[src/rtl/serial_link_pkg.sv]
// Shared types and helpers for the serial nibble link.
// SERIAL_TX_PARITY_EN widens the bit counter to hold the extra parity bit.
package serial_link_pkg;

  typedef enum logic [1:0] {
    IDLE,
    SHIFT,
    PAR,
    DONE
  } tx_state_t;

  localparam int NBITS_LINK = 4;

  function automatic logic even_parity(input logic [15:0] word);
    return ^word;
  endfunction

  // With parity the frame carries NBITS+1 strobed bits, so bits_left must reach NBITS+1.
  function automatic int cnt_width(input int nbits);
`ifdef SERIAL_TX_PARITY_EN
    return $clog2(nbits + 2);
`else
    return $clog2(nbits + 1);
`endif
  endfunction

endpackage

[src/rtl/serial_nibble_tx_if.sv]
// Load handshake and serial-side signals of the nibble transmitter.
interface serial_nibble_tx_if #(
  parameter int NBITS = 4,
  parameter int CNT_W = 3
) ();
  logic [NBITS-1:0] data_in;
  logic             load_valid;
  logic             load_ready;
  logic             ser_out;
  logic             ser_valid;
  logic             busy;
  logic             done;
  logic [CNT_W-1:0] bits_left;

  modport master (
    output data_in, load_valid,
    input  load_ready, ser_out, ser_valid, busy, done, bits_left
  );

  modport slave (
    input  data_in, load_valid,
    output load_ready, ser_out, ser_valid, busy, done, bits_left
  );
endinterface

[src/rtl/serial_nibble_tx.sv]
// Parallel-to-serial transmitter: LSB-first, one strobed bit per clk_2 cycle.
// Optional even-parity trailer bit when SERIAL_TX_PARITY_EN is defined.
module serial_nibble_tx
  import serial_link_pkg::*;
#(
  parameter int NBITS = NBITS_LINK,
  parameter int CNT_W = cnt_width(NBITS)
) (
  input  logic                 clk_2,
  input  logic                 reset,
  serial_nibble_tx_if.slave    bus
);

  localparam logic [CNT_W-1:0] NB_C = CNT_W'(NBITS);
  localparam logic [CNT_W-1:0] ONE_C = CNT_W'(1);
`ifdef SERIAL_TX_PARITY_EN
  localparam logic [CNT_W-1:0] PAR_EXTRA = CNT_W'(1);
`else
  localparam logic [CNT_W-1:0] PAR_EXTRA = '0;
`endif

  tx_state_t        state_q;
  logic [NBITS-1:0] shreg_q;
  logic [CNT_W-1:0] cnt_q;
  logic [CNT_W-1:0] cnt_d;
  logic             load_ready_q;
  logic             ser_out_q;
  logic             ser_valid_q;
  logic             busy_q;
  logic             done_q;
  logic [CNT_W-1:0] bits_left_q;
`ifdef SERIAL_TX_PARITY_EN
  logic             par_q;
`endif

  assign cnt_d = cnt_q - ONE_C;

  // shreg_q holds only the bits not yet on the wire; ser_out_q already carries the current one.
  always_ff @(posedge clk_2) begin
    if (reset) begin
      state_q      <= IDLE;
      shreg_q      <= '0;
      cnt_q        <= '0;
      load_ready_q <= 1'b1;
      ser_out_q    <= 1'b0;
      ser_valid_q  <= 1'b0;
      busy_q       <= 1'b0;
      done_q       <= 1'b0;
      bits_left_q  <= '0;
`ifdef SERIAL_TX_PARITY_EN
      par_q        <= 1'b0;
`endif
    end else begin
      case (state_q)
        IDLE: begin
          if (bus.load_valid && load_ready_q) begin
            state_q      <= SHIFT;
            shreg_q      <= bus.data_in >> 1;
            cnt_q        <= NB_C;
            load_ready_q <= 1'b0;
            busy_q       <= 1'b1;
            ser_valid_q  <= 1'b1;
            ser_out_q    <= bus.data_in[0];
            bits_left_q  <= NB_C + PAR_EXTRA;
`ifdef SERIAL_TX_PARITY_EN
            par_q        <= even_parity(16'(bus.data_in));
`endif
          end
        end
        SHIFT: begin
          shreg_q <= shreg_q >> 1;
          cnt_q   <= cnt_d;
          if (cnt_q == ONE_C) begin
`ifdef SERIAL_TX_PARITY_EN
            state_q     <= PAR;
            ser_out_q   <= par_q;
            bits_left_q <= ONE_C;
`else
            state_q     <= DONE;
            ser_valid_q <= 1'b0;
            ser_out_q   <= 1'b0;
            done_q      <= 1'b1;
            bits_left_q <= '0;
`endif
          end else begin
            ser_out_q   <= shreg_q[0];
            bits_left_q <= cnt_d + PAR_EXTRA;
          end
        end
`ifdef SERIAL_TX_PARITY_EN
        PAR: begin
          state_q     <= DONE;
          ser_valid_q <= 1'b0;
          ser_out_q   <= 1'b0;
          done_q      <= 1'b1;
          bits_left_q <= '0;
        end
`endif
        DONE: begin
          state_q      <= IDLE;
          done_q       <= 1'b0;
          busy_q       <= 1'b0;
          load_ready_q <= 1'b1;
        end
        default: begin
          state_q      <= IDLE;
          load_ready_q <= 1'b1;
          busy_q       <= 1'b0;
          ser_valid_q  <= 1'b0;
          ser_out_q    <= 1'b0;
          done_q       <= 1'b0;
          bits_left_q  <= '0;
        end
      endcase
    end
  end

  assign bus.load_ready = load_ready_q;
  assign bus.ser_out    = ser_out_q;
  assign bus.ser_valid  = ser_valid_q;
  assign bus.busy       = busy_q;
  assign bus.done       = done_q;
  assign bus.bits_left  = bits_left_q;

endmodule
[src/flat_wrapper.sv]
// flat-port wrapper written by rule: the top's interface ports become plain ports
module serial_nibble_tx_flat import serial_link_pkg::*;
#(
  parameter int NBITS = NBITS_LINK,
  parameter int CNT_W = cnt_width(NBITS)
)
  (clk_2, reset, bus_data_in, bus_load_valid, bus_load_ready, bus_ser_out, bus_ser_valid, bus_busy, bus_done, bus_bits_left);
  serial_nibble_tx_if #(.NBITS(NBITS), .CNT_W(CNT_W)) bus_i ();
  input  logic clk_2;
  input  logic reset;
  input wire logic [$bits(bus_i.data_in)-1:0] bus_data_in;
  input wire logic [$bits(bus_i.load_valid)-1:0] bus_load_valid;
  output wire logic [$bits(bus_i.load_ready)-1:0] bus_load_ready;
  output wire logic [$bits(bus_i.ser_out)-1:0] bus_ser_out;
  output wire logic [$bits(bus_i.ser_valid)-1:0] bus_ser_valid;
  output wire logic [$bits(bus_i.busy)-1:0] bus_busy;
  output wire logic [$bits(bus_i.done)-1:0] bus_done;
  output wire logic [$bits(bus_i.bits_left)-1:0] bus_bits_left;
  assign bus_i.data_in = bus_data_in;
  assign bus_i.load_valid = bus_load_valid;
  assign bus_load_ready = bus_i.load_ready;
  assign bus_ser_out = bus_i.ser_out;
  assign bus_ser_valid = bus_i.ser_valid;
  assign bus_busy = bus_i.busy;
  assign bus_done = bus_i.done;
  assign bus_bits_left = bus_i.bits_left;
  serial_nibble_tx #(.NBITS(NBITS), .CNT_W(CNT_W)) u_core (.clk_2(clk_2), .reset(reset), .bus(bus_i));
endmodule
[config.mk]
export PLATFORM = ihp-sg13g2
export DESIGN_NAME = serial_nibble_tx_flat
export DESIGN_NICKNAME = d
export VERILOG_FILES = /design/src/rtl/serial_link_pkg.sv /design/src/rtl/serial_nibble_tx_if.sv /design/src/rtl/serial_nibble_tx.sv /design/src/flat_wrapper.sv
export SDC_FILE = /design/constraint.sdc
export NUM_CORES = 1
export LEC_CHECK = 0
export BUFFER_PORTS_ARGS = -buffer_cell sg13g2_buf_2
export CAP_MARGIN = 5
export CELL_PAD_IN_SITES_DETAIL_PLACEMENT = 1
export CELL_PAD_IN_SITES_GLOBAL_PLACEMENT = 1
export CORE_AREA = 20 20 83 86
export CTS_BUF_LIST = sg13g2_buf_8
export DETAILED_ROUTE_END_ITERATION = 6
export DIE_AREA = 0 0 103 106
export PLACE_DENSITY_LB_ADDON = 0.2
export SETUP_SLACK_MARGIN = 0.15
export SLEW_MARGIN = 20
export SYNTH_ARGS = -nofsm -noshare
export SYNTH_HDL_FRONTEND = slang
export SYNTH_SLANG_ARGS = --single-unit
[constraint.sdc]
create_clock -name clk_2 -period 0.8 [get_ports clk_2]
set_input_delay 0.24 -clock clk_2 [delete_from_list [all_inputs] [get_ports clk_2]]
set_output_delay 0.24 -clock clk_2 [all_outputs]
set_load 0.05 [all_outputs]
==> out/results.ini, run 1 <==
[place]
dp_hpwl_mm = 2.01
place_area_um2 = 1710
numPortBuffers = 14
dp_slack_ns = -0.0459
gp_congestion = 0.487

[detailed_routing]
detail_route.first_pass.iterations = 4
drt_wl_total_mm = 3.00
wl_metal4_um = 7
wl_metal2_mm = 1.78
dr.max_layer_used = Metal4
first_iter_violations = 55
routed-wl-metal3_mm = 1.21
wl_per_cell_um = 20.7
drc = 0
vias_per_cell = 5.01
ant_nets = 0
vias = 727

[clock_tree]
cts_buffer_depth = 2
cts_max_level = 2
hold_buffers = 0
cts_root_buf = buf_8
clk_latency_ns = 0.14
clk_pin_slew_ns = 0.03
clock-sinks = 16
tritoncts = built
cts_buffers = 5

[worst_setup_path]
r2r-end = u_core.bus.ser_out$_SDFFE_PP0P_
arrival_ns = 0.77
start_kind = flip-flop
cp_max_fo = 4
worstSetupEndpointType = flip-flop
r2r-start = u_core.bus.load_ready$_SDFFE_PP1P_
cpMaxStageDelayCell = dfrbpq_2
rrSetupSlack_ns = 0.04
crit_required_ns = 0.81
slowest_delay_ns = 0.20
reg2reg_depth = 4
path_class = reg -> reg
crit_path_cell_trace = a21oi_2 -> mux2_2 -> nor2b_2 -> nor3_2
crit_start = u_core.bus.load_ready$_SDFFE_PP1P_

[floorplan]
io_pins = 15
die_w_um = 103
start_util_pct = 39.2
rows = 16
n_tap_cell = 0
coreArea_um2 = 3770
die_y_um = 106
die_area_um2 = 10900

[pwr]
vdd_drop_max_v = 0.00557
p_total_mw = 2.32
powerDensity_nw_per_um2 = 1040
p_leak_nw = 100

[sta]
fin_setup_tns_ns = 0
drv_fanout = 0
fin_crit_sh_pct = 94.4
fin_crit_ns = 0.755
max_freq_ghz = 1.32
hold_viol = 0
timing.final.ws_setup_ns = 0.0450
maxSlewViolCount = 0
max_slew_margin_pct = 93.8
worst_slew_pin_slew_ns = 0.155
setup_viol = 0
hold_slack_ns = 0.302
rsz0062_at_grt = true
clock_skew_ns = 0.00292

[synthesis]
synth.avg_cell_area_um2 = 17.6
synthTopCellsByArea = dfrbpq_1 53%, nor2_1 7.9%, mux2_1 3.7%
synth_xor_area_share_pct = 0.982
ys_ff_latch = 16
syn-cell-area_um2 = 1480
synthMuxAreaShare_pct = 5.03
synth_compound_area_share_pct = 10.8
synthDistinctLibCells = 24
synth.cells.most_frequent = 16 x dfrbpq_1, 16 x nor2_1, 6 x inv_1, 6 x nor3_1
synth_top_area_share_pct = 53.0
netlist.top_cell.by_area = dfrbpq_1
seq_area_frac_synth_pct = 53.0
syn_inst = 84
synthSimpleGateAreaFrac_pct = 21.8
synth_comb_area_leader = simple AND/OR/NAND/NOR gates
synth-main-ff-cell = dfrbpq_1
ys_warn_count = 1

[global_route]
grt_max_degree = 9
antenna_found_initial = 0
grt-ovfl-total = 0
grt_pass1_vias = 731
track_usage_pct = 3.96
grt_first_pass_wirelength_mm = 4.51

[finish]
antenna_cells = 0
drive_gt1_share_pct = 43.4
syn_to_final_growth_pct = 50.6
fin_area_um2 = 2230
final_nets = 152

[min_path]
hold_depth = 2
min-delay-start = reset
hold_path.class = in -> reg
min_to = u_core.state_q[1]$_SDFFE_PP0P_

[outcome]
status = completed

[run]
maxCapViolCount = 0

-- registers in the layout, summed over array words and instances, names as in the netlist, 2 cells and up --
name / flops
u_core.bus.bits_left: 3
u_core.state_q: 2
u_core.shreg_q: 3
u_core.cnt_q: 3
-- routing by layer --
metal   track usage, %  up-vias
Metal4               0        0
Metal1               -      400
Metal5               0        -
Metal2            10.6      321
Metal3            5.92        6
-- layout by cell type, fill, tap and decap left out, types with 2 or more instances in the layout --
master and n:
o21ai_1 4, a22oi_1 3, and2_1 4, nor2_1 11
buf_8 13, a21oi_2 3, a221oi_1 2, dfrbpq_2 12
nor2b_1 2, buf_1 19, a21o_1 2, mux2_1 3
nor2b_2 2, dfrbpq_1 4, tiehi 16, nor3_2 6
inv_1 7, nand2_1 2, buf_2 14, nor2_2 6
-- logic make-up after synthesis --
logic type / Yosys count
buffers and inverters: 9
multiplexers: 4
AND/OR/NAND/NOR: 38
flip-flops: 16
XOR/XNOR: 1
AO/OA/AOI/OAI: 15
other: 1
-- stage by stage --
stage,utilization (%),cells
6_report,59.0,145
5_1_grt,59.0,145
4_1_cts,53.8,134
3_5_place_dp,45.2,119
3_3_place_gp,45.2,119
2_1_floorplan,-,99
-- critical path: cells and delay by family (launching register included) --
| family | cells | cell delay (ns) |
|---|---|---|
| DFF | 1 | 0.20 |
| muxes | 1 | 0.18 |
| and+or+nand+nor | 2 | 0.17 |
| AOI/OAI and AO/OA | 1 | 0.08 |
-- worst max-delay path by stage --
stage,endpoint,depth (start not counted)
2_1_floorplan,u_core.bus.ser_out$_SDFFE_PP0P_,4
3_3_place_gp,u_core.bus.ser_out$_SDFFE_PP0P_,5
3_5_place_dp,u_core.bus.ser_out$_SDFFE_PP0P_,5
4_1_cts,u_core.shreg_q[0]$_SDFFE_PP0P_,4
5_1_grt,u_core.bus.ser_out$_SDFFE_PP0P_,4
6_report,u_core.bus.ser_out$_SDFFE_PP0P_,4
-- cell type report --
type	count	area (um2)
fill	245	1550
sequential	16	806
tie	16	116
timing repair buffer	42	468
inverter	6	38.1
clock buffer	5	118
multi-input combinational	58	670
clock inverter	2	10.9
-- timing repair --
action / 4_1_cts / 5_1_grt
setup endpoints to repair: 22 / 24
pin swaps: 5 / 10
setup buffers: 8 / 11
gates resized for setup: 24 / 28
-- power by group --
part	switching, mW	total (mW)	internal [mW]
Combinational	0.205	0.403	0.198
Sequential	0.0391	1.22	1.18
Clock	0.232	0.698	0.467
Total	0.476	2.32	1.84
No activity file was read; power rests on OpenSTA's default activity.
==> inputs of run 2 (changes only) <==
--- a/config.mk
+++ b/config.mk
@@ -14,6 +14,7 @@
 export DETAILED_ROUTE_END_ITERATION = 6
 export DIE_AREA = 0 0 103 106
 export PLACE_DENSITY_LB_ADDON = 0.2
+export RECOVER_POWER = 50
 export SETUP_SLACK_MARGIN = 0.15
 export SLEW_MARGIN = 20
 export SYNTH_ARGS = -nofsm -noshare
==> run 2 against run 1 <==
Net effect: largest cell class unchanged; global-route usage is the same; utilization shrank 2.7 points; first-iteration DRC count grew 1.8%; sequential share of layout area grew 1.7 points; critical endpoint unchanged; non-clock buffer count is the same.
==> out/results.ini, run 2 (synthesized netlist as in run 1, its figures left out) <==
[detailed_routing]
first_iter_violations = 56
vias = 736
wl_per_cell_um = 20.9
detail_route.first_pass.iterations = 4
drc = 0
ant_nets = 0
drt_wl_total_mm = 3.03
vias_per_cell = 5.08

[sta]
timing.final.ws_setup_ns = 0.0450
maxSlewViolCount = 0
max_freq_ghz = 1.32
clock_skew_ns = 0.00292
max_slew_margin_pct = 93.8
drv_fanout = 0
fin_crit_ns = 0.755
rsz0062_at_grt = true
fin_crit_sh_pct = 94.4
worst_slew_pin_slew_ns = 0.155
setup_viol = 0
hold_viol = 0

[worst_setup_path]
r2r-start = u_core.bus.load_ready$_SDFFE_PP1P_
rrSetupSlack_ns = 0.04
crit_required_ns = 0.81
cpMaxStageDelayCell = dfrbpq_2
start_kind = flip-flop
cp_max_fo = 4
crit_path_cell_trace = a21oi_2 -> mux2_2 -> nor2b_2 -> nor3_2
worstSetupEndpointType = flip-flop
slowest_delay_ns = 0.20
reg2reg_depth = 4
r2r-end = u_core.bus.ser_out$_SDFFE_PP0P_
arrival_ns = 0.77
path_class = reg -> reg

[finish]
fillers = 259
layout_common_cells = 21 x buf_2, 19 x buf_1, 16 x tiehi, 11 x nor2_1, 11 x dfrbpq_2
utilization_pct = 56.3
seq_area_um2 = 804
fin_area_um2 = 2120
final_nets = 152
syn_to_final_growth_pct = 43.6
final_common_cell = buf_2
antenna_cells = 0
multi_input_area_um2 = 670
drive_gt1_share_pct = 42.8

[pwr]
p_leak_nw = 102
power.internal_mw = 1.80
power_frac_clock_pct = 30.7
swShare_pct = 20.7
power_frac_seq_pct = 53.3
powerDensity_nw_per_um2 = 1070
p_switching_uw = 470
vdd_drop_max_v = 0.00557
power_frac_comb_pct = 16.0

[outcome]
status = completed

[clock_tree]
cts_root_buf = buf_8
tritoncts = built
clk_latency_ns = 0.14
clk_pin_slew_ns = 0.03
clock-sinks = 16
cts_buffer_depth = 2
cts_buffers = 5
hold_buffers = 0
cts_max_level = 2

[global_route]
grt_pass1_vias = 731
grt_max_degree = 9
grt-ovfl-total = 0
track_usage_pct = 3.96
grt_first_pass_wirelength_mm = 4.51
antenna_found_initial = 0

[min_path]
min-delay-start = reset
hold_path.class = in -> reg
min_to = u_core.state_q[1]$_SDFFE_PP0P_
hold_depth = 2

[floorplan]
start_util_pct = 39.2
rows = 16
coreArea_um2 = 3770
die_w_um = 103
io_pins = 15
die_y_um = 106
die_area_um2 = 10900
n_tap_cell = 0

[place]
gp_congestion = 0.487
place_area_um2 = 1710
dp_hpwl_mm = 2.01
numPortBuffers = 14
dp_slack_ns = -0.0459

[run]
maxCapViolCount = 0

[run 2: per-stage QoR]
step | hold slack [ns] | setup TNS [ns] | power, mW | instances
final | 0.302 | 0 | 2.27 | 145
after global routing | 0.308 | -0.0148 | 2.36 | 145
after CTS | 0.279 | 0 | 2.27 | 134
after detailed placement | 0.295 | -0.209 | 1.48 | 119
after global placement | 0.288 | -0.0627 | 1.48 | 119
after floorplan | 0.289 | 0 | 1.42 | 99
[run 2: worst max-delay path: cells and delay by family (launching register included)]
kind,cells,cell delay [ns]
AO/OA/AOI/OAI,1,0.08
AND/OR/NAND/NOR,2,0.17
flip-flops,1,0.20
multiplexers,1,0.18
[run 2: repair_timing]
item	in CTS	in global routing
gates resized for setup	24	28
setup endpoints to repair	22	24
setup buffers	8	11
pin swaps	5	10
[run 2: power by group through the flow]
stage	clock network [mW]	registers, mW	logic (mW)
after CTS	0.714	1.21	0.338
final	0.698	1.21	0.362
after detailed placement	0	1.21	0.267
after floorplan	0	1.26	0.155
after global placement	0	1.21	0.264
after global routing	0.745	1.22	0.396
[run 2: worst max-delay path by stage]
stage                                            endpoint  slack (ns)                               start  cells after the start
after floorplan           u_core.bus.ser_out$_SDFFE_PP0P_        0.02  u_core.bus.load_ready$_SDFFE_PP1P_                      4
after global placement    u_core.bus.ser_out$_SDFFE_PP0P_       -0.03                      bus_load_valid                      5
after detailed placement  u_core.bus.ser_out$_SDFFE_PP0P_       -0.05                      bus_load_valid                      5
after CTS                  u_core.shreg_q[0]$_SDFFE_PP0P_        0.04      u_core.state_q[1]$_SDFFE_PP0P_                      4
after global routing      u_core.bus.ser_out$_SDFFE_PP0P_       -0.01  u_core.bus.load_ready$_SDFFE_PP1P_                      4
final                     u_core.bus.ser_out$_SDFFE_PP0P_        0.04  u_core.bus.load_ready$_SDFFE_PP1P_                      4
[run 2: routing by layer]
layer | vias up | routed length [um] | global-route usage, %
Metal5 | - | 0 | 0
Metal4 | 0 | 7 | 0
Metal3 | 6 | 1240 | 5.92
Metal2 | 331 | 1780 | 10.6
Metal1 | 399 | - | -
[run 2: cell type report]
cell class              count  area share, %
inverters                   6           1.79
repair buffers             42           17.3
flip-flops and latches     16           37.9
tie cells                  16           5.47
clock buffers               5           5.56
multi-input cells          58           31.5
clock inverters             2          0.513
==> inputs of run 3 (changes only) <==
--- a/config.mk
+++ b/config.mk
@@ -5,6 +5,7 @@
 export SDC_FILE = /design/constraint.sdc
 export NUM_CORES = 1
 export LEC_CHECK = 0
+export ABC_AREA = 1
 export BUFFER_PORTS_ARGS = -buffer_cell sg13g2_buf_2
 export CAP_MARGIN = 5
 export CELL_PAD_IN_SITES_DETAIL_PLACEMENT = 1
==> run 3 against run 2 <==
Net effect: the run now ends with negative setup slack unresolved; routed wire length grew 8.9%; sequential share of layout area shrank 0.36 points; largest cell class unchanged; critical path depth grew 3; clock skew shrank 0.0012 ns; global-route usage grew 0.46 points; synthesized cell count grew 3.6%; sequential cell count is the same; clock-buffer cell count is the same; sequential power grew 5%; worst setup slack lost 0.058 ns.
==> out/results.ini, run 3 <==
[pwr]
swShare_pct = 23.8
power_frac_seq_pct = 50.3
vdd_drop_max_v = 0.0102
power.internal_mw = 1.93
power_frac_comb_pct = 22.0
powerDensity_nw_per_um2 = 1180
p_switching_uw = 602
p_leak_nw = 100
power_frac_clock_pct = 27.7

[sta]
setup_viol = 2
maxSlewViolCount = 0
max_freq_ghz = 1.23
fin_crit_sh_pct = 102
drv_fanout = 0
clock_skew_ns = 0.00174
timing.final.ws_setup_ns = -0.0126
fin_crit_ns = 0.813
rsz0062_at_grt = true
max_slew_margin_pct = 94.0
worst_slew_pin_slew_ns = 0.151
hold_viol = 0
hold_slack_ns = 0.300

[worst_setup_path]
worstSetupEndpointType = flip-flop
cpMaxStageDelayCell = dfrbpq_2
rrSetupSlack_ns = -0.01
start_kind = flip-flop
cp_common_cell = inv_4
reg2reg_depth = 7
crit_family = simple AND/OR/NAND/NOR gates
worstSetupPathDepth = 7
arrival_ns = 0.83
cp_max_fo = 4
path_class = reg -> reg
crit_required_ns = 0.82
crit_path_cell_trace = inv_4 -> nor2_2 -> buf_2 -> inv_4 -> nor3_2 -> a21oi_1 -> nor2_1
slowest_delay_ns = 0.22
crit_buf_inv = 3

[synthesis]
syn_inst = 87
synth.avg_cell_area_um2 = 15.8
seq_area_frac_synth_pct = 56.8
netlist.top_cell.by_area = dfrbpq_1
ys_ff_latch = 16
synth_most_common_cell = dfrbpq_1
synth.cells.most_frequent = 16 x dfrbpq_1, 15 x a21oi_1, 13 x nand2_1
synthTopCellsByArea = dfrbpq_1 57%, a21oi_1 9.9%, nand2_1 6.8%
ys_warn_count = 1
syn-cell-area_um2 = 1380
synth-main-ff-cell = dfrbpq_1
synthDistinctLibCells = 16
synth_top_area_share_pct = 56.8

[global_route]
grt_max_degree = 9
grt-ovfl-total = 0
track_usage_pct = 4.42
grt_first_pass_wirelength_mm = 5.01
antenna_found_initial = 0
grt_pass1_vias = 786

[finish]
fin_area_um2 = 2130
fillers = 269
drive_gt1_share_pct = 41.6
syn_to_final_growth_pct = 54.7
antenna_cells = 0
final_nets = 160
final_common_cell = buf_1
layout_common_cells = 20 x buf_1, 19 x buf_2, 16 x tiehi, 11 x nand2_2, 11 x inv_1
utilization_pct = 56.5

[detailed_routing]
detail_route.first_pass.iterations = 2
routed-wl-metal3_mm = 1.31
vias = 758
first_iter_violations = 23
wl_metal4_um = 70
ant_nets = 0
drc = 0
drt_wl_total_mm = 3.30
wl_metal2_mm = 1.92
vias_per_cell = 4.92
wl_per_cell_um = 21.4

[place]
dp_hpwl_mm = 2.25
gp_congestion = 0.473
place_area_um2 = 1720
numPortBuffers = 14

[floorplan]
rows = 16
start_util_pct = 36.5
io_pins = 15
n_tap_cell = 0
die_y_um = 106
die_w_um = 103
die_area_um2 = 10900
coreArea_um2 = 3770

[run]
maxCapViolCount = 0

[min_path]
hold_path.class = reg -> reg
hold_depth = 2

[clock_tree]
tritoncts = built
clk_latency_ns = 0.14
clock-sinks = 16
cts_buffers = 5
hold_buffers = 0
clk_pin_slew_ns = 0.02
cts_max_level = 2
cts_buffer_depth = 2
cts_root_buf = buf_8

[outcome]
violations = negative setup slack
status = complete, but fails checks

## run 3: changes by cell type after synthesis, sizes merged, moves of 3 or more
cell	change
a21oi	+12
o21ai	+3
nor2	-5
buf	-3
inv	+5
nor3	-5
and2	-4
mux2	-4
nand2	+13
## run 3: timing repair
action	CTS	global route
setup endpoints to repair	24	24
pin swaps	12	10
setup buffers	11	7
resized for setup	41	6
## run 3: worst register-to-register path, stage delays in order (launching register included)
cell	delay, ns
dfrbpq_2	0.22
inv_4	0.04
nor2_2	0.06
buf_2	0.10
inv_4	0.03
nor3_2	0.11
a21oi_1	0.06
nor2_1	0.06
## run 3: power by group through the flow
stage	Clock (mW)	Sequential, mW	Combinational [mW]
after floorplan	0	1.35	0.166
after global placement	0	1.26	0.398
after detailed placement	0	1.26	0.407
after CTS	0.717	1.28	0.574
after global routing	0.754	1.28	0.608
final	0.700	1.27	0.555
## run 3: cell families (layout without fill, tap and decap cells)
family | after synthesis | in the layout | share of synthesized area (%)
other | 1 | 16 | 0.526
buffers and inverters | 11 | 63 | 4.87
flip-flops | 16 | 16 | 56.8
AND/OR/NAND/NOR | 35 | 35 | 21.4
AO/OA/AOI/OAI | 24 | 24 | 16.3
## run 3: layout make-up
class,instances,area (um2),area share (%)
flip-flops and latches,16,800,37.5
multi-input cells,59,584,27.4
repair buffers,44,426,20.0
clock buffers,5,118,5.53
tie cells,16,116,5.44
inverters,11,72.6,3.40
clock inverters,3,16.3,0.765
## run 3: final timing paths
kind	startpoint	end
hold reg to reg	u_core.bus.done$_SDFFE_PP0P_	u_core.bus.done$_SDFFE_PP0P_
hold / removal	u_core.bus.done$_SDFFE_PP0P_	u_core.bus.done$_SDFFE_PP0P_
setup reg to reg	u_core.state_q[0]$_SDFFE_PP0P_	u_core.cnt_q[1]$_SDFFE_PP0P_
setup / recovery	u_core.state_q[0]$_SDFFE_PP0P_	u_core.cnt_q[1]$_SDFFE_PP0P_
## run 3: through the flow
stage | TNS (ns) | setup slack (ns) | total power [mW] | std cells
2_1_floorplan | 0 | 0.0304 | 1.52 | 102
3_3_place_gp | -0.131 | -0.0817 | 1.66 | 128
3_5_place_dp | -0.411 | -0.114 | 1.67 | 128
4_1_cts | 0 | 0.0240 | 2.57 | 147
5_1_grt | -0.546 | -0.0794 | 2.64 | 154
6_report | -0.0191 | -0.0126 | 2.53 | 154
## run 3: per-layer routing
| layer | global-route usage, % | up-vias | part of all wire [%] |
|---|---|---|---|
| Metal1 | - | 411 | - |
| Metal5 | 0 | - | 0 |
| Metal4 | 0 | 0 | 2.1 |
| Metal3 | 6.12 | 11 | 40 |
| Metal2 | 12.6 | 336 | 58 |
